===== src/rtl/cpu_ctrl_fsm_pkg.sv =====
// Shared definitions for the 8-bit CPU controller: FSM states, instruction classes, opcodes, ALU codes.
// Latency: n/a (types and constants only).
// Backpressure: n/a.
package cpu_ctrl_fsm_pkg;

    // Controller sequencing states
    typedef enum logic [2:0] {
        ST_FETCH  = 3'd0,
        ST_DECODE = 3'd1,
        ST_FETCH2 = 3'd2,
        ST_EXEC   = 3'd3,
        ST_WB     = 3'd4,
        ST_HALT   = 3'd5
    } state_t;

    // How the controller has to sequence a given instruction
    typedef enum logic [2:0] {
        CLS_NOP = 3'd0,
        CLS_ALU = 3'd1,
        CLS_LDI = 3'd2,
        CLS_JMP = 3'd3,
        CLS_JZ  = 3'd4,
        CLS_HLT = 3'd5
    } op_class_t;

    // Instruction opcodes (IR[7:4])
    localparam logic [3:0] OP_NOP = 4'h0;
    localparam logic [3:0] OP_ADD = 4'h1;
    localparam logic [3:0] OP_SUB = 4'h2;
    localparam logic [3:0] OP_AND = 4'h3;
    localparam logic [3:0] OP_OR  = 4'h4;
    localparam logic [3:0] OP_MOV = 4'h5;
    localparam logic [3:0] OP_LDI = 4'h6;
    localparam logic [3:0] OP_JMP = 4'h7;
    localparam logic [3:0] OP_JZ  = 4'h8;
    localparam logic [3:0] OP_HLT = 4'hF;

    // ALU operation codes
    localparam logic [2:0] ALU_ADD    = 3'd0;
    localparam logic [2:0] ALU_SUB    = 3'd1;
    localparam logic [2:0] ALU_AND    = 3'd2;
    localparam logic [2:0] ALU_OR     = 3'd3;
    localparam logic [2:0] ALU_PASS_B = 3'd4;

    // Instruction field bit positions
    localparam int IR_OP_HI = 7;
    localparam int IR_OP_LO = 4;
    localparam int IR_X_HI  = 3;
    localparam int IR_X_LO  = 2;
    localparam int IR_Y_HI  = 1;
    localparam int IR_Y_LO  = 0;

    // States in which the controller owns an outstanding imem request
    function automatic logic is_fetch_state(input state_t s);
        return (s == ST_FETCH) || (s == ST_FETCH2);
    endfunction

endpackage


===== src/rtl/cpu_ctrl_fsm_decode.sv =====
// Instruction decoder: splits the IR into register fields, sequencing class and ALU opcode.
// Latency: purely combinational, zero cycles.
// Backpressure: none; output follows the IR register.
// Ports: ir_i (instruction byte) -> x_o/y_o (register fields), cls_o (op class), alu_op_o (ALU code).
module cpu_ctrl_fsm_decode
    import cpu_ctrl_fsm_pkg::*;
(
    input  logic [7:0] ir_i,
    output logic [1:0] x_o,
    output logic [1:0] y_o,
    output op_class_t  cls_o,
    output logic [2:0] alu_op_o
);

    logic [3:0] opcode;

    assign opcode = ir_i[IR_OP_HI:IR_OP_LO];
    assign x_o    = ir_i[IR_X_HI:IR_X_LO];
    assign y_o    = ir_i[IR_Y_HI:IR_Y_LO];

    always_comb begin
        cls_o    = CLS_NOP;
        alu_op_o = ALU_ADD;
        case (opcode)
            OP_ADD: begin cls_o = CLS_ALU; alu_op_o = ALU_ADD;    end
            OP_SUB: begin cls_o = CLS_ALU; alu_op_o = ALU_SUB;    end
            OP_AND: begin cls_o = CLS_ALU; alu_op_o = ALU_AND;    end
            OP_OR:  begin cls_o = CLS_ALU; alu_op_o = ALU_OR;     end
            // MOV routes Y through the ALU so it also updates Z
            OP_MOV: begin cls_o = CLS_ALU; alu_op_o = ALU_PASS_B; end
            OP_LDI: cls_o = CLS_LDI;
            OP_JMP: cls_o = CLS_JMP;
            OP_JZ:  cls_o = CLS_JZ;
            OP_HLT: cls_o = CLS_HLT;
            // OP_NOP and the unassigned opcodes 9..E behave as NOP
            default: cls_o = CLS_NOP;
        endcase
    end

endmodule


===== src/rtl/cpu_ctrl_fsm.sv =====
// Multi-cycle fetch/decode/execute controller of the 8-bit CPU; owns PC, IR, zero flag and immediate.
// Latency: NOP 2, ALU/MOV 4, LDI 4, JMP/JZ 3 cycles per instruction plus imem wait states.
// Backpressure: imem_req held with a stable imem_addr until imem_ack; the FSM stalls meanwhile.
// Ports: clk/rst_n; imem_req/imem_addr/imem_ack/imem_data fetch handshake; aa/ab/ad/wr RegFile
//        control; alu_op/imm_sel/imm datapath control; alu_zero flag input; halted status.
module cpu_ctrl_fsm
    import cpu_ctrl_fsm_pkg::*;
#(
    parameter int              PC_W   = 8,
    parameter logic [PC_W-1:0] RST_PC = '0
) (
    input  logic            clk,
    input  logic            rst_n,
    output logic            imem_req,
    output logic [PC_W-1:0] imem_addr,
    input  logic            imem_ack,
    input  logic [7:0]      imem_data,
    output logic [1:0]      aa,
    output logic [1:0]      ab,
    output logic [1:0]      ad,
    output logic            wr,
    output logic [2:0]      alu_op,
    output logic            imm_sel,
    output logic [7:0]      imm,
    input  logic            alu_zero,
    output logic            halted
);

    state_t          state_q, state_d;
    logic [PC_W-1:0] pc_q, pc_d;
    logic [7:0]      ir_q, ir_d;
    logic [7:0]      imm_q, imm_d;
    logic            z_q, z_d;
    logic            req_q, req_d;

    logic [1:0]      dec_x;
    logic [1:0]      dec_y;
    op_class_t       dec_cls;
    logic [2:0]      dec_alu_op;
    logic            ack_take;
    logic [PC_W-1:0] pc_inc;
    logic [PC_W-1:0] jmp_target;

    cpu_ctrl_fsm_decode u_decode (
        .ir_i     (ir_q),
        .x_o      (dec_x),
        .y_o      (dec_y),
        .cls_o    (dec_cls),
        .alu_op_o (dec_alu_op)
    );

    // An ack only counts when we are actually requesting
    assign ack_take   = req_q && imem_ack;
    assign pc_inc     = pc_q + PC_W'(1);
    assign jmp_target = PC_W'(imem_data);

    always_ff @(posedge clk or negedge rst_n) begin
        if (!rst_n) begin
            state_q <= ST_FETCH;
            pc_q    <= RST_PC;
            ir_q    <= '0;
            imm_q   <= '0;
            z_q     <= 1'b0;
            req_q   <= 1'b0;
        end else begin
            state_q <= state_d;
            pc_q    <= pc_d;
            ir_q    <= ir_d;
            imm_q   <= imm_d;
            z_q     <= z_d;
            req_q   <= req_d;
        end
    end

    always_comb begin
        state_d = state_q;
        pc_d    = pc_q;
        ir_d    = ir_q;
        imm_d   = imm_q;
        z_d     = z_q;

        case (state_q)
            ST_FETCH: begin
                if (ack_take) begin
                    ir_d    = imem_data;
                    pc_d    = pc_inc;
                    state_d = ST_DECODE;
                end
            end
            ST_DECODE: begin
                case (dec_cls)
                    CLS_NOP: state_d = ST_FETCH;
                    CLS_HLT: state_d = ST_HALT;
                    CLS_ALU: state_d = ST_EXEC;
                    default: state_d = ST_FETCH2;
                endcase
            end
            ST_FETCH2: begin
                if (ack_take) begin
                    pc_d    = pc_inc;
                    state_d = ST_FETCH;
                    case (dec_cls)
                        CLS_LDI: begin
                            imm_d   = imem_data;
                            state_d = ST_WB;
                        end
                        // Jump target wins over the increment on the same edge
                        CLS_JMP: pc_d = jmp_target;
                        CLS_JZ:  if (z_q) pc_d = jmp_target;
                        default: ;
                    endcase
                end
            end
            ST_EXEC: begin
                z_d     = alu_zero;
                state_d = ST_WB;
            end
            ST_WB:   state_d = ST_FETCH;
            ST_HALT: state_d = ST_HALT;
            default: state_d = ST_FETCH;
        endcase

        // Registered request: asserted in every cycle spent in a fetch state except the
        // very first cycle out of reset, and dropped on the edge that consumes the ack.
        req_d = is_fetch_state(state_d);
    end

    // All outputs come from registered state; the register fields stay valid from
    // DECODE through WB because the IR only changes on a fetch ack.
    assign imem_req  = req_q;
    assign imem_addr = pc_q;
    assign aa        = dec_x;
    assign ab        = dec_y;
    assign ad        = dec_x;
    assign wr        = (state_q == ST_WB);
    assign alu_op    = dec_alu_op;
    assign imm_sel   = (dec_cls == CLS_LDI);
    assign imm       = imm_q;
    assign halted    = (state_q == ST_HALT);

endmodule


===== config.mk =====
export PLATFORM = asap7
export DESIGN_NAME = cpu_ctrl_fsm
export DESIGN_NICKNAME = d
export VERILOG_FILES = /design/src/rtl/cpu_ctrl_fsm_pkg.sv /design/src/rtl/cpu_ctrl_fsm_decode.sv /design/src/rtl/cpu_ctrl_fsm.sv
export SDC_FILE = /design/constraint.sdc
export NUM_CORES = 1
export LEC_CHECK = 0
export BUFFER_PORTS_ARGS = -buffer_cell BUFx4_ASAP7_75t_R
export CELL_PAD_IN_SITES_DETAIL_PLACEMENT = 1
export CELL_PAD_IN_SITES_GLOBAL_PLACEMENT = 2
export CORE_ASPECT_RATIO = 1.25
export CORE_MARGIN = 1.2
export CORE_UTILIZATION = 33
export CORNER = TC
export DETAILED_ROUTE_END_ITERATION = 10
export PLACE_DENSITY = 0.81
export SYNTH_ARGS = -nofsm -noshare
export SYNTH_HDL_FRONTEND = slang
export SYNTH_SLANG_ARGS = --single-unit

===== constraint.sdc =====
# times in ps, capacitances in fF
create_clock -name clk -period 250 [get_ports clk]
set_input_delay 12.5 -clock clk [delete_from_list [all_inputs] [get_ports clk]]
set_output_delay 12.5 -clock clk [all_outputs]
set_load 5 [all_outputs]

Yosys cells after proc, flatten, opt, wreduce, memory -nomap -nowiden --
Cells that the tools add are included.
Word-level totals: register bits after elaboration 29, latch bits 0, memory bits (writable) 0, bits in read-only memories 0, output and inout bits 29, memories kept 0
Cells by class: add/subtract/negate cells 1, multipliers 0, div/mod/pow operators 0, $lt $le $gt $ge 0, eq/ne operators 22, shift operators 0, muxes and demuxes 12, bitwise logic cells 0, reductions and logical operators 10
Operator list (number):
- case mux 8 bit (2 select lines) | 2
- case mux 3 bit (5 select lines) | 2
- two-way mux 8 bit | 3
- == test 4 x 3 -> 1 bit, second input constant | 4
- == test 3 x 2 -> 1 bit, second input constant | 5
- == test 3 bit, second input constant | 4
- case mux 3 bit (4 select lines) | 1
- zero test 3 bit | 3
- two-way mux 3 bit | 3
- case mux 3 bit (3 select lines) | 1
- adder 8 x 1 -> 8 bit, second input constant | 1
- == test 4 x 2 -> 1 bit, second input constant | 2
- == test 4 bit, second input constant | 2
- == test 3 x 1 -> 1 bit, second input constant | 2
- AND reduction 3 bit | 2
- OR reduction 5 bit | 1
- == test 4 x 1 -> 1 bit, second input constant | 1
- inequality test 2 bit, second input constant | 2
- AND reduction 2 bit | 1
- nonzero test 2 bit | 1
- logical AND 1 bit | 1
- logical OR 1 bit | 1

Depth between registers and ports, before layout --
Gate-level depths: netlist of the first run.
depth in word-level cells 9, depth in mapped cells 7

Hierarchy --
From an unflattened synthesis of the first run, not the netlist that was laid out.
Unflattened totals: cells, all modules 193, area total of the unflattened synthesis 25.019 um^2
By module, submodules not included:
- cpu_ctrl_fsm | times used 1, cells each 170, area each 23.138 um^2
- cpu_ctrl_fsm_decode | times used 1, cells each 23, area each 1.881 um^2

Worst setup path before layout of the first run --
No wires, ideal clock.
kind reg-to-reg, start register state_q[0], end register pc_q[3] (netlist: imem_addr[3]), setup time 28.4 ps, arrival 221.6 ps, path slack 0.0 ps, stages on the path, launching flop included 6, path buffers 1, path through DFFASRHQNx1 AND2x4 AND2x2 BUFx2 AO32x1 AOI211x1
On the way: longest elaborated chain between the ends 3, elaborated cells between the ends (all ways) 7, those cells by class eq/ne: 3; mux: 1; reduce/logical: 3
RTL lines:
- start: declaration | line cpu_ctrl_fsm.sv:29 | state_t state_q, state_d;
- start signal: assignment | line cpu_ctrl_fsm.sv:66 | state_q <= state_d;
- == test 3 x 2 -> 1 bit or zero test 3 bit (tied branches) | line cpu_ctrl_fsm.sv:82 | case (state_q)
- inequality test 2 bit (no source line) or nonzero test 2 bit (tied branches)
- AND reduction 3 bit (no source line)
- end signal: assignment | line cpu_ctrl_fsm.sv:67 | pc_q <= pc_d;
- end: declaration | line cpu_ctrl_fsm.sv:30 | logic [PC_W-1:0] pc_q, pc_d;
Parallel ways exist; a longest one is shown, timed or not. A chain may end at the register's enable or synchronous reset.

Worst setup path in the final report of the first run --
start register ir_q[5], end register pc_q[5] (netlist: imem_addr[5])
On the way: longest elaborated chain between the ends 7, elaborated cells between the ends (all ways) 16, those cells by class eq/ne: 11; mux: 4; reduce/logical: 1
RTL lines:
- start: declaration | line cpu_ctrl_fsm.sv:31 | logic [7:0] ir_q, ir_d;
- start signal: assignment | line cpu_ctrl_fsm.sv:68 | ir_q <= ir_d;
- == test 4 x 1 -> 1 bit, or another cell as far along | line cpu_ctrl_fsm_decode.sv:24 | case (opcode)
- OR reduction 5 bit (no source line)
- case mux 3 bit (5 select lines) * | line cpu_ctrl_fsm_decode.sv:24
- == test 3 bit or == test 3 x 2 -> 1 bit (tied branches) | line cpu_ctrl_fsm.sv:102 | case (dec_cls)
- case mux 8 bit (2 select lines) * | line cpu_ctrl_fsm.sv:102
- two-way mux 8 bit * | line cpu_ctrl_fsm.sv:99 | if (ack_take) begin
- case mux 8 bit (2 select lines) * | line cpu_ctrl_fsm.sv:82
Every way passes the cells marked *; elsewhere a longest branch is shown, timed or not. The select of a mux whose other input is x is not followed.

==> results of run 1 <==
==> layer usage <==
layer / up-vias / GRT usage, % / routed length [microns]
M7: - / 0 / 0
M6: 0 / 0 / 0
M5: 0 / 2.04 / 21
M4: 25 / 1.31 / 42
M3: 107 / 12.8 / 337
M2: 1273 / 12.6 / 253
M1: 867 / - / -
==> layout make-up <==
cell class	count	area, sq um
multi-input cells	113	12.8
inverters	38	1.69
well taps	74	2.16
fillers	567	42.2
repair buffers	89	8.86
clock buffers	8	0.919
flip-flops and latches	29	11.0
tie cells	29	1.27
==> layout by cell type, fill, tap and decap left out, drive strengths merged <==
master      n
AOI221      3
NAND2      14
OR4         3
AND2        5
OR3         3
AO21        2
OAI21       3
OA21        9
XOR2        2
AOI21      11
BUF        97
OR5         1
INV        38
AND4       19
DFFASRHQN  29
AO32        9
AND3       11
NAND3       1
NOR2        6
TIEHI      29
AOI211     11
==> path summary, 6_finish.rpt <==
| check | endpoint | start | depth (start not counted) |
|---|---|---|---|
| max in group asynchronous | imm[2]$_DFFE_PN0P_ | rst_n | 3 |
| min in group asynchronous | state_q[0]$_DFF_PN0_ | rst_n | 3 |
| max reg2reg | imem_addr[5]$_DFFE_PN0P_ | ir_q[5]$_DFFE_PN0P_ | 7 |
| min reg2reg | imm[0]$_DFFE_PN0P_ | imm[0]$_DFFE_PN0P_ | 1 |
| max | imem_addr[5]$_DFFE_PN0P_ | ir_q[5]$_DFFE_PN0P_ | 7 |
| min | ir_q[2]$_DFFE_PN0P_ | imem_data[2] | 3 |
==> metrics by stage <==
stage | power, mW | instance area, sq um | worst slack [ps] | util, % | setup TNS, ps
finish | 0.962 | 38.7 | -4.82 | 47.9 | -28.1
global route | 0.996 | 38.7 | -11.4 | 47.9 | -89.5
CTS | 0.951 | 38.3 | -0.464 | 47.3 | -0.464
detailed placement | 0.794 | 35.3 | 9.23 | 43.6 | 0
global placement | 0.790 | 35.3 | 12.6 | 43.6 | 0
floorplan | 0.667 | 28.7 | 1.14 | - | 0
==> critical path: cells and delay by family, from the launching register on <==
| kind | cells | cell delay [ps] |
|---|---|---|
| AO/OA/AOI/OAI | 3 | 90 |
| buffers and inverters | 3 | 68 |
| flip-flops | 1 | 65 |
| AND/OR/NAND/NOR | 1 | 11 |
==> logic make-up after synthesis <==
logic type,Yosys count
flops,29
buf+inv,57
other cells,1
xor+xnor,2
compound gates,48
simple gates,63
==> power by group through the flow <==
stage | combinational (mW) | sequential, mW | clock (mW)
finish | 0.614 | 0.233 | 0.114
global route | 0.641 | 0.237 | 0.119
CTS | 0.603 | 0.234 | 0.114
detailed placement | 0.550 | 0.244 | 0
global placement | 0.547 | 0.243 | 0
floorplan | 0.423 | 0.244 | 0
==> flip-flops by register name (all words and copies together), names as in the netlist <==
name,flops
imm,8
state_q,3
z_q,1
imem_req,1
ir_q,8
imem_addr,8
==> repair_timing <==
action | 4_1_cts | 5_1_grt
gates resized for setup | 15 | 2
hold endpoints to repair | 38 | 0
endpoints found under the setup margin | 3 | 14
pin swaps | 1 | 6
hold buffers | 11 | 0
setup buffers | 9 | 4
cloned | 1 | 0
==> impl_summary.log, run 1 <==
[metrics] type of the most critical hold path: input port to flip-flop
[metrics] count of placed standard cells in the final layout, fillers left out: 380
[metrics] data required time at the worst endpoint: 281 ps
[metrics] library cell with the highest instance count after synthesis: INVx1_ASAP7_75t_R
[metrics] Commonest cells post-synth: INVx1_ASAP7_75t_R (37), DFFASRHQNx1_ASAP7_75t_R (29), AND4x1_ASAP7_75t_R (18), NAND2x1_ASAP7_75t_R (14)
[metrics] endpoints failing setup: 9
[metrics] post-synth top area cell: DFFASRHQNx1_ASAP7_75t_R
[metrics] result of the run: finished with violations
[metrics] part of the cycle the worst path needs: 102%
[metrics] die width: 10.6 microns
[metrics] Clock Sinks: 29
[metrics] synthesized instance count: 200
[metrics] sequential area share after synthesis: 40.0%
[metrics] die height: 12.6 microns
[metrics] TritonCTS clock tree: done
[metrics] highest net fanout along the worst path: 8
[metrics] cells traversed along the worst timing path: BUFx3, BUFx3, NOR2x1, AO32x2, BUFx6f, AO32x1, AOI211x1
[metrics] placed instance count: 347
[metrics] arrival time reported for the critical path endpoint: 286 ps
[metrics] vias per inst: 5.98
[metrics] measured slew at the worst slew-check pin: approximately 130 ps
[metrics] clock latency of the later-clocked register in the worst-skew pair: between 50 and 60 ps
[metrics] wire length per cell after detailed routing: 1.72 microns
[metrics] maximum vdd ir drop: about 0.0055 V
[metrics] mean area per synthesized cell: 0.137 sq um
[metrics] total clock buffers created by CTS: 5
[metrics] GR Overflow Total: 0
[metrics] post-route worst setup slack: -4.82 ps
[metrics] largest family of logic cells by synthesized area: compound AO/OA/AOI/OAI gates
[metrics] netlist area before placement: 27.5 sq um
[metrics] number of inserted diodes: 0
[metrics] Total Routing Usage GR: under 10%
[metrics] relative area change from synthesis to final layout: 40.9%
[metrics] number of DRC markers after the initial detailed-route iteration: 50
[metrics] type of destination of the critical path: flip-flop
[metrics] Peak Freq: 3920 MHz
[metrics] RD Place Congestion: around 0.55
[metrics] final HPWL from detailed placement: approximately 480 microns
[metrics] reg-to-reg slack, setup: -5 ps
[metrics] Total Nets Final: 317
[metrics] via count of the first global-routing pass: 2,211
[metrics] total die area: 133 sq um
[metrics] adder and majority gate portion of the synthesized area: 0%
[metrics] level count of the clock H-tree: 2
[metrics] Logic pwr share: roughly 64%
[metrics] power dissipated by switching net loads: 0.404 mW
[metrics] final-report max-slew violation count: 0
[metrics] worst setup path category: flip-flop to flip-flop
[metrics] hold slack final: 3.93 ps
[metrics] global-route wire length before repair: 1040 microns
[metrics] violated checks: negative setup slack
[metrics] max_slew headroom: 58.5%
[metrics] total via count after detailed routing: 2,272
[metrics] initial core utilization: 34.0%
[metrics] setup repair after global routing missed its margin: true
[metrics] buffer cell driving the clock tree root: BUFx2_ASAP7_75t_R
[metrics] clock-pin slew on the worst setup and hold paths: just over 30 ps
[metrics] Flop pwr share: 24.3%
[metrics] final hold vios: 0
[metrics] maximum number of pins on one net before global-route repair: 30
[metrics] Distinct cells, synth: 30
[metrics] Top Ports: 41
[metrics] Post-synth ARST share: 100%
[metrics] clock skew: slightly below 5 ps
[metrics] part of the power in the clock network: 11.8%
[metrics] maxcap violations: 0
[metrics] number of synthesis warnings: 1
[metrics] proportion of netlist area held by the largest area contributor: 40.0%
[metrics] delay of the slowest critical-path stage: 65 ps
[metrics] compound-cell area share of the yosys netlist: 23.0%
[metrics] cell with the most instances on the worst path: BUFx3_ASAP7_75t_R
[metrics] length of the first detailed-routing pass in iterations: 3
[metrics] DRC violation count after routing: 0
[metrics] WL final: 655 microns
[metrics] simple-gate share of the synthesized area: between 20 and 25%
[metrics] switching part of the total: about 42%
[metrics] standard-cell rows: 37
[metrics] commonest register cell after synthesis: DFFASRHQNx1_ASAP7_75t_R
[metrics] XOR/XNOR share of the synthesized area: 1.17%
[metrics] leakage power: 32.6 nW
[metrics] Worst Setup Start Kind: flip-flop
[metrics] I/O Buffers: 40
[metrics] maximum buffer depth of the clock tree: 2
[metrics] shortest clock period the worst path allows after layout: 255 ps
[metrics] proportion of layout cells with a drive suffix above 1: between 30% and 40%
[metrics] Core ar.: 80.9 sq um
[metrics] flop and latch count out of synthesis: 29
[metrics] Cell Int Power: around 0.56 mW
[metrics] top area cells in the synthesized netlist: DFFASRHQNx1_ASAP7_75t_R (40%), AOI211x1_ASAP7_75t_R (7.0%), AND4x1_ASAP7_75t_R (6.7%)
[metrics] power density of the placed cells: 24,800 nW/um^2
[metrics] critical-path cell with the highest stage delay: DFFASRHQNx1_ASAP7_75t_R
[metrics] post-route antenna net violation count: 0
No activity file was read; power rests on OpenSTA's default activity.
==> inputs of run 2 (changes only) <==
==> constraint.sdc (replaced) <==
# times in ps, capacitances in fF
create_clock -name clk -period 250 [get_ports clk]
set_input_delay 50 -clock clk [delete_from_list [all_inputs] [get_ports clk]]
set_output_delay 50 -clock clk [all_outputs]
set_load 5 [all_outputs]
==> run 2 against run 1 <==
Net effect: the flow still finishes with violations (negative setup slack); worst setup slack worse by 28 ps; clock power decreased by 27%; hold slack improved by 3.7 ps; sequential share of layout area is 0.26 points lower; critical path type is now flip-flop to output pin; first-iteration DRC count decreased by 84%; critical endpoint is now alu_op[0].
==> impl_summary.log, run 2 (synthesized netlist as in run 1, its figures left out) <==
[metrics] result of the run: finished with violations
[metrics] violated checks: negative setup slack
[metrics] clock-pin slew on the worst setup and hold paths: 29 ps (-2 ps)
[metrics] leakage power: 33.6 nW (+3.2%)
[metrics] Total Routing Usage GR: 6.10% (+0.13 points)
[metrics] global-route wire length before repair: 1050 microns (+0.67%)
[metrics] part of the cycle the worst path needs: 113% (+11 points)
[metrics] number of DRC markers after the initial detailed-route iteration: 8 (-84%)
[metrics] maxcap violations: 0 (unchanged)
[metrics] switching part of the total: 42.8% (+0.71 points)
[metrics] type of the most critical hold path: input port to asynchronous set/reset pin
[metrics] final hold vios: 0 (unchanged)
[metrics] wire length per cell after detailed routing: 1.73 microns (+0.33%)
[metrics] power dissipated by switching net loads: 0.418 mW (+3.5%)
[metrics] initial core utilization: 34.0% (unchanged)
[metrics] I/O Buffers: 40 (unchanged)
[metrics] detailed-routed wire length on M4: 51 microns (+21%)
[metrics] die width: 10.6 microns (unchanged)
[metrics] data required time at the worst endpoint: 200 ps (-81 ps)
[metrics] commonest non-fill, non-tap cell in the layout: BUFx3_ASAP7_75t_R
[metrics] maximum number of pins on one net before global-route repair: 30 (unchanged)
[metrics] endpoints failing setup: 12 (+3)
[metrics] Peak Freq: 3530 MHz (-10%)
[metrics] Flop pwr share: 24.0% (-0.3 points)
[metrics] clock skew: 5.42 ps (+0.513 ps)
[metrics] post-route M2 wirelength: 237 microns (-6.3%)
[metrics] max_slew headroom: 73.9% (+15 points)
[metrics] vias per inst: 5.97 (-0.18%)
[metrics] level count of the clock H-tree: 2 (unchanged)
[metrics] clock latency of the later-clocked register in the worst-skew pair: 51 ps (about the same)
[metrics] Clock Sinks: 29 (unchanged)
[metrics] maximum buffer depth of the clock tree: 2 (unchanged)
[metrics] part of the power in the clock network: 8.6% (-3.2 points)
[metrics] total clock buffers created by CTS: 5 (unchanged)
[metrics] Cell Int Power: 0.560 mW (+0.51%)
[metrics] measured slew at the worst slew-check pin: 83.5 ps (-49.3 ps)
[metrics] length of the first detailed-routing pass in iterations: 3 (unchanged)
[metrics] maximum vdd ir drop: 0.00442 V (-19%)
[metrics] cells traversed along the worst timing path: BUFx3, XOR2x2, AND3x1, BUFx6f
[metrics] buffers plus inverters on the worst setup path: 2 (-1)
[metrics] Worst Setup Start Kind: flip-flop
[metrics] final total power: 0.978 mW (+1.8%)
[metrics] total via count after detailed routing: 2,250 (-0.97%)
[metrics] Setup TNS: -168 ps (-139 ps)
[metrics] DRC violation count after routing: 0 (unchanged)
[metrics] startpoint of the worst register-to-register path: ir_q[6]$_DFFE_PN0P_
[metrics] highest-count cells in the layout ignoring fill and taps: BUFx3_ASAP7_75t_R (37), BUFx4_ASAP7_75t_R (33), INVx1_ASAP7_75t_R (29), DFFASRHQNx1_ASAP7_75t_R (29), TIEHIx1_ASAP7_75t_R (29)
[metrics] post-route antenna net violation count: 0 (unchanged)
[metrics] worst-case reg-to-reg path depth: 6 (-1)
[metrics] die height: 12.6 microns (unchanged)
[metrics] RD Place Congestion: 0.545 (-0.33%)
[metrics] worst setup slack after placement: 3.37 ps (-5.86 ps)
[metrics] standard-cell rows: 37 (unchanged)
[metrics] highest net fanout along the worst path: 3 (-5)
[metrics] final HPWL from detailed placement: 480 microns (unchanged)
[metrics] setup repair after global routing missed its margin: true
[metrics] Top Ports: 41 (unchanged)
[metrics] relative area change from synthesis to final layout: 42.2%
[metrics] TritonCTS clock tree: done
[metrics] power density of the placed cells: 25,000 nW/um^2 (+0.81%)
[metrics] worst setup path category: flip-flop to output pin
[metrics] Logic pwr share: 67.4% (+3.5 points)
[metrics] Post-DP Area: 35.6 sq um (+0.74%)
[metrics] GR Overflow Total: 0 (unchanged)
[metrics] post-route worst setup slack: -33.1 ps (-28.2 ps)
[metrics] delay of the slowest critical-path stage: 75 ps (+10 ps)
[metrics] reg-to-reg slack, setup: -11 ps (-6 ps)
[metrics] critical-path cell with the highest stage delay: DFFASRHQNx1_ASAP7_75t_R
[metrics] Total Nets Final: 315 (-0.63%)
[metrics] final design area excluding fillers: 39.1 sq um (+0.94%)
[metrics] arrival time reported for the critical path endpoint: 233 ps (-53 ps)
[metrics] M3 WL post-DR: 333 microns (-1.2%)
[metrics] number of inserted diodes: 0 (unchanged)
[metrics] number of buffers inserted for hold repair after clock tree synthesis: 0 (-11)
[metrics] total die area: 133 sq um (unchanged)
[metrics] type of destination of the critical path: output pin
[metrics] shortest clock period the worst path allows after layout: 283 ps (+28.2 ps)
[metrics] cell family with the largest share of critical-path delay: flip-flops
[metrics] proportion of layout cells with a drive suffix above 1: 41.3% (+1.7 points)
[metrics] via count of the first global-routing pass: 2,193 (-0.81%)
[metrics] final-report max-slew violation count: 0 (unchanged)
[metrics] destination of the worst register-to-register timing path: imem_addr[1]$_DFFE_PN0P_
[metrics] Core ar.: 80.9 sq um (unchanged)
[metrics] buffer cell driving the clock tree root: BUFx2_ASAP7_75t_R
[metrics] WL final: 652 microns (-0.46%)
-- run 2: per-stage QoR --
step	hold WS [ps]	utilization [%]	std cells
2_1_floorplan	28.8	-	228
3_3_place_gp	58.2	44.0	350
3_5_place_dp	58.6	44.0	350
4_1_cts	6.78	46.8	370
5_1_grt	3.64	48.3	377
6_report	7.65	48.3	377
-- run 2: what timing repair did --
action                     in CTS  in global routing
gates resized for setup        20                 14
pin swaps                       6                  6
setup endpoints to repair       8                 28
setup buffers                  13                  5
gates cloned                    0                  2
-- run 2: routing by layer --
metal	part of all wire [%]	vias up	track usage (%)
M7	0	-	0
M6	0	0	0
M5	4.8	0	2.53
M4	7.8	31	1.64
M3	51	117	12.6
M2	36	1239	12.9
M1	-	863	-
-- run 2: power groups by stage --
stage               clock network [mW]  registers (mW)  logic, mW
finish                          0.0837           0.235      0.660
global route                    0.0899           0.239      0.688
floorplan                            0           0.244      0.423
detailed placement                   0           0.246      0.562
CTS                             0.0842           0.235      0.623
global placement                     0           0.245      0.559
-- run 2: layout make-up --
type | instances | area (sq um)
Fill cell | 554 | 41.8
Multi-Input combinational cell | 114 | 13.2
Sequential cell | 29 | 11.0
Timing Repair Buffer | 86 | 9.03
Tap cell | 74 | 2.16
Inverter | 38 | 1.81
Tie cell | 29 | 1.27
Clock buffer | 7 | 0.612
-- run 2: worst max-delay path by stage --
stage                               endpoint  cells after the start           startpoint  slack (ps)
floorplan           imem_addr[3]$_DFFE_PN0P_                      7  ir_q[5]$_DFFE_PN0P_           1
global placement                     imm_sel                      5  ir_q[5]$_DFFE_PN0P_           5
detailed placement                   imm_sel                      5  ir_q[5]$_DFFE_PN0P_           3
CTS                                alu_op[0]                      4  ir_q[6]$_DFFE_PN0P_         -33
global route                       alu_op[0]                      4  ir_q[6]$_DFFE_PN0P_         -43
finish                             alu_op[0]                      4  ir_q[6]$_DFFE_PN0P_         -33
==> inputs of run 3 (changes only) <==
- CORE_ASPECT_RATIO: 1.25 -> 1.2
- PLACE_DENSITY: 0.81 -> unset
- PLACE_DENSITY_LB_ADDON: unset -> 0.3
==> run 3 against run 2 <==
Net effect: the run still ends with negative setup slack unresolved; power is 2.1% higher; sequential power barely moved; register-to-register slack got worse by 3 ps; worst setup slack improved by 2.8 ps; final cell count grew 0.53%; combinational power is 0.6% lower; clock power up 28%; clock skew is 1.2 ps lower; hold slack got worse by 3.0 ps; largest cell class unchanged.
==> impl_summary.log, run 3 (synthesized netlist as in run 1, its figures left out) <==
[metrics] initial core utilization: 34.2% (+0.26 points)
[metrics] filler cell count: 559 (+0.90%)
[metrics] vias per inst: 5.84 (-2.2%)
[metrics] max_slew headroom: 75.3% (+1.4 points)
[metrics] number of DRC markers after the initial detailed-route iteration: 28 (+20)
[metrics] proportion of layout cells with a drive suffix above 1: 41.7% (+0.44 points)
[metrics] arrival time reported for the critical path endpoint: 230 ps (-3 ps)
[metrics] maximum buffer depth of the clock tree: 2 (unchanged)
[metrics] die height: 12.4 microns (-1.6%)
[metrics] result of the run: finished with violations
[metrics] data required time at the worst endpoint: 200 ps (about the same)
[metrics] GR Overflow Total: 0 (unchanged)
[metrics] post-route antenna net violation count: 0 (unchanged)
[metrics] violated checks: negative setup slack
[metrics] Core ar.: 80.3 sq um (-0.76%)
[metrics] setup repair after global routing missed its margin: true
[metrics] post-route worst setup slack: -30.3 ps (+2.76 ps)
[metrics] number of inserted diodes: 0 (unchanged)
[metrics] final-report max-slew violation count: 0 (unchanged)
[metrics] clock-pin slew on the worst setup and hold paths: 32 ps (+3 ps)
[metrics] M2 Track Usage GR: 12.7% (-0.13 points)
[metrics] leakage power: 34.1 nW (+1.3%)
[metrics] RD Place Congestion: 0.521 (-4.5%)
[metrics] Setup TNS: -186 ps (-18.4 ps)
[metrics] buffer cell driving the clock tree root: BUFx2_ASAP7_75t_R
[metrics] shortest clock period the worst path allows after layout: 280 ps (-2.76 ps)
[metrics] total via count after detailed routing: 2,212 (-1.7%)
[metrics] M4 GRT Util: 2.10% (+0.46 points)
[metrics] relative area change from synthesis to final layout: 42.8%
[metrics] reg-to-reg slack, setup: -14 ps (-3 ps)
[metrics] type of destination of the critical path: output pin
[metrics] wire length per cell after detailed routing: 1.70 microns (-1.9%)
[metrics] type of the most critical hold path: input port to asynchronous set/reset pin
[metrics] endpoints failing setup: 13 (+1)
[metrics] Total Routing Usage GR: 6.01% (-0.090 points)
[metrics] Worst Setup Start Kind: flip-flop
[metrics] standard-cell rows: 36 (-2.7%)
[metrics] final HPWL from detailed placement: 470 microns (-2.1%)
[metrics] final hold vios: 0 (unchanged)
[metrics] global-route wire length before repair: 1020 microns (-3.0%)
[metrics] highest-count cells in the layout ignoring fill and taps: BUFx3_ASAP7_75t_R (43), BUFx4_ASAP7_75t_R (33), INVx1_ASAP7_75t_R (31)
[metrics] maximum number of pins on one net before global-route repair: 30 (unchanged)
[metrics] worst setup path category: flip-flop to output pin
[metrics] Most Used Layer, Global Route: M2
[metrics] clock latency of the later-clocked register in the worst-skew pair: 51 ps (about the same)
[metrics] part of the cycle the worst path needs: 112% (-1.1 points)
[metrics] TritonCTS clock tree: done
[metrics] worst setup slack after placement: -0.0885 ps (-3.45 ps)
[metrics] worst-case reg-to-reg path depth: 6 (unchanged)
[metrics] startpoint of the worst register-to-register path: ir_q[4]$_DFFE_PN0P_
[metrics] power density of the placed cells: 25,400 nW/um^2 (+1.6%)
[metrics] I/O Buffers: 40 (unchanged)
[metrics] Peak Freq: 3570 MHz (+0.99%)
[metrics] Top Ports: 41 (unchanged)
[metrics] commonest non-fill, non-tap cell in the layout: BUFx3_ASAP7_75t_R
[metrics] maximum vdd ir drop: 0.00523 V (+18%)
[metrics] GR Util M3: 12.6% (about the same)
[metrics] WL final: 643 microns (-1.4%)
[metrics] level count of the clock H-tree: 2 (unchanged)
[metrics] DRC violation count after routing: 0 (unchanged)
[metrics] measured slew at the worst slew-check pin: 79.1 ps (-4.40 ps)
[metrics] Total Nets Final: 318 (+0.95%)
[metrics] total die area: 133 sq um (about the same)
[metrics] die width: 10.7 microns (+1.6%)
[metrics] clock skew: 4.26 ps (-1.16 ps)
[metrics] maxcap violations: 0 (unchanged)
[metrics] Clock Sinks: 29 (unchanged)
[metrics] destination of the worst register-to-register timing path: imem_addr[2]$_DFFE_PN0P_
[metrics] highest net fanout along the worst path: 4 (+1)
[metrics] length of the first detailed-routing pass in iterations: 2 (-1)
[metrics] total clock buffers created by CTS: 5 (unchanged)
[metrics] via count of the first global-routing pass: 2,164 (-1.3%)
==> run 3: area by class of cell <==
class | count | area [sq um] | share of cell area (%)
clock inverter | 1 | 0.0875 | 0.223
tap | 72 | 2.10 | 5.35
timing repair buffer | 90 | 9.14 | 23.3
sequential | 29 | 11.0 | 28.0
tie | 29 | 1.27 | 3.23
inverter | 38 | 1.79 | 4.57
multi-input combinational | 113 | 13.1 | 33.4
clock buffer | 7 | 0.773 | 1.97
==> run 3: repair_timing <==
item,CTS,global route
hold endpoints to repair,0,0
setup buffers,13,11
endpoints found under the setup margin,8,17
gates resized for setup,23,8
hold buffers,0,0
gates cloned,0,1
pin swaps,5,7
==> run 3: worst max path at each step <==
stage / from / to / slack, ps / cells past startpoint
floorplan: ir_q[5]$_DFFE_PN0P_ / imem_addr[3]$_DFFE_PN0P_ / 1 / 7
global placement: ir_q[5]$_DFFE_PN0P_ / imm_sel / 0.9 / 4
detailed placement: ir_q[5]$_DFFE_PN0P_ / imm_sel / -0.09 / 4
CTS: ir_q[4]$_DFFE_PN0P_ / alu_op[1] / -33 / 5
global route: ir_q[4]$_DFFE_PN0P_ / alu_op[1] / -42 / 5
finish: ir_q[4]$_DFFE_PN0P_ / alu_op[1] / -30 / 5
==> run 3: power by group <==
part	switching, mW	internal [mW]
logic	0.332	0.324
registers	0.0368	0.198
clock network	0.0518	0.0556
==> run 3: metrics by stage <==
step                      hold slack [ps]  cells  cell area (sq um)  power, mW  utilization (%)
after floorplan                      28.8    228               28.7      0.667                -
after global placement               58.3    347               35.4      0.793             44.0
after detailed placement             58.6    347               35.4      0.797             44.0
after CTS                            6.40    367               37.9      0.958             47.2
after global routing                 2.59    379               39.2       1.04             48.9
final                                4.63    379               39.2      0.999             48.9
==> run 3: critical path, cell delays in order, from the launching register on <==
cell and delay, ps:
DFFASRHQNx1_ASAP7_75t_R 73, BUFx3_ASAP7_75t_R 29, AND3x1_ASAP7_75t_R 16, AO21x1_ASAP7_75t_R 21, AND2x2_ASAP7_75t_R 20, BUFx6f_ASAP7_75t_R 19
==> run 3: layer usage <==
layer  up-vias  wire [microns]  share of wire, %
M3          88             326                51
M2        1234             245                38
M6           0               0                 0
M7           -               0                 0
M1         868               -                 -
M5           0              24               3.7
M4          22              47               7.3
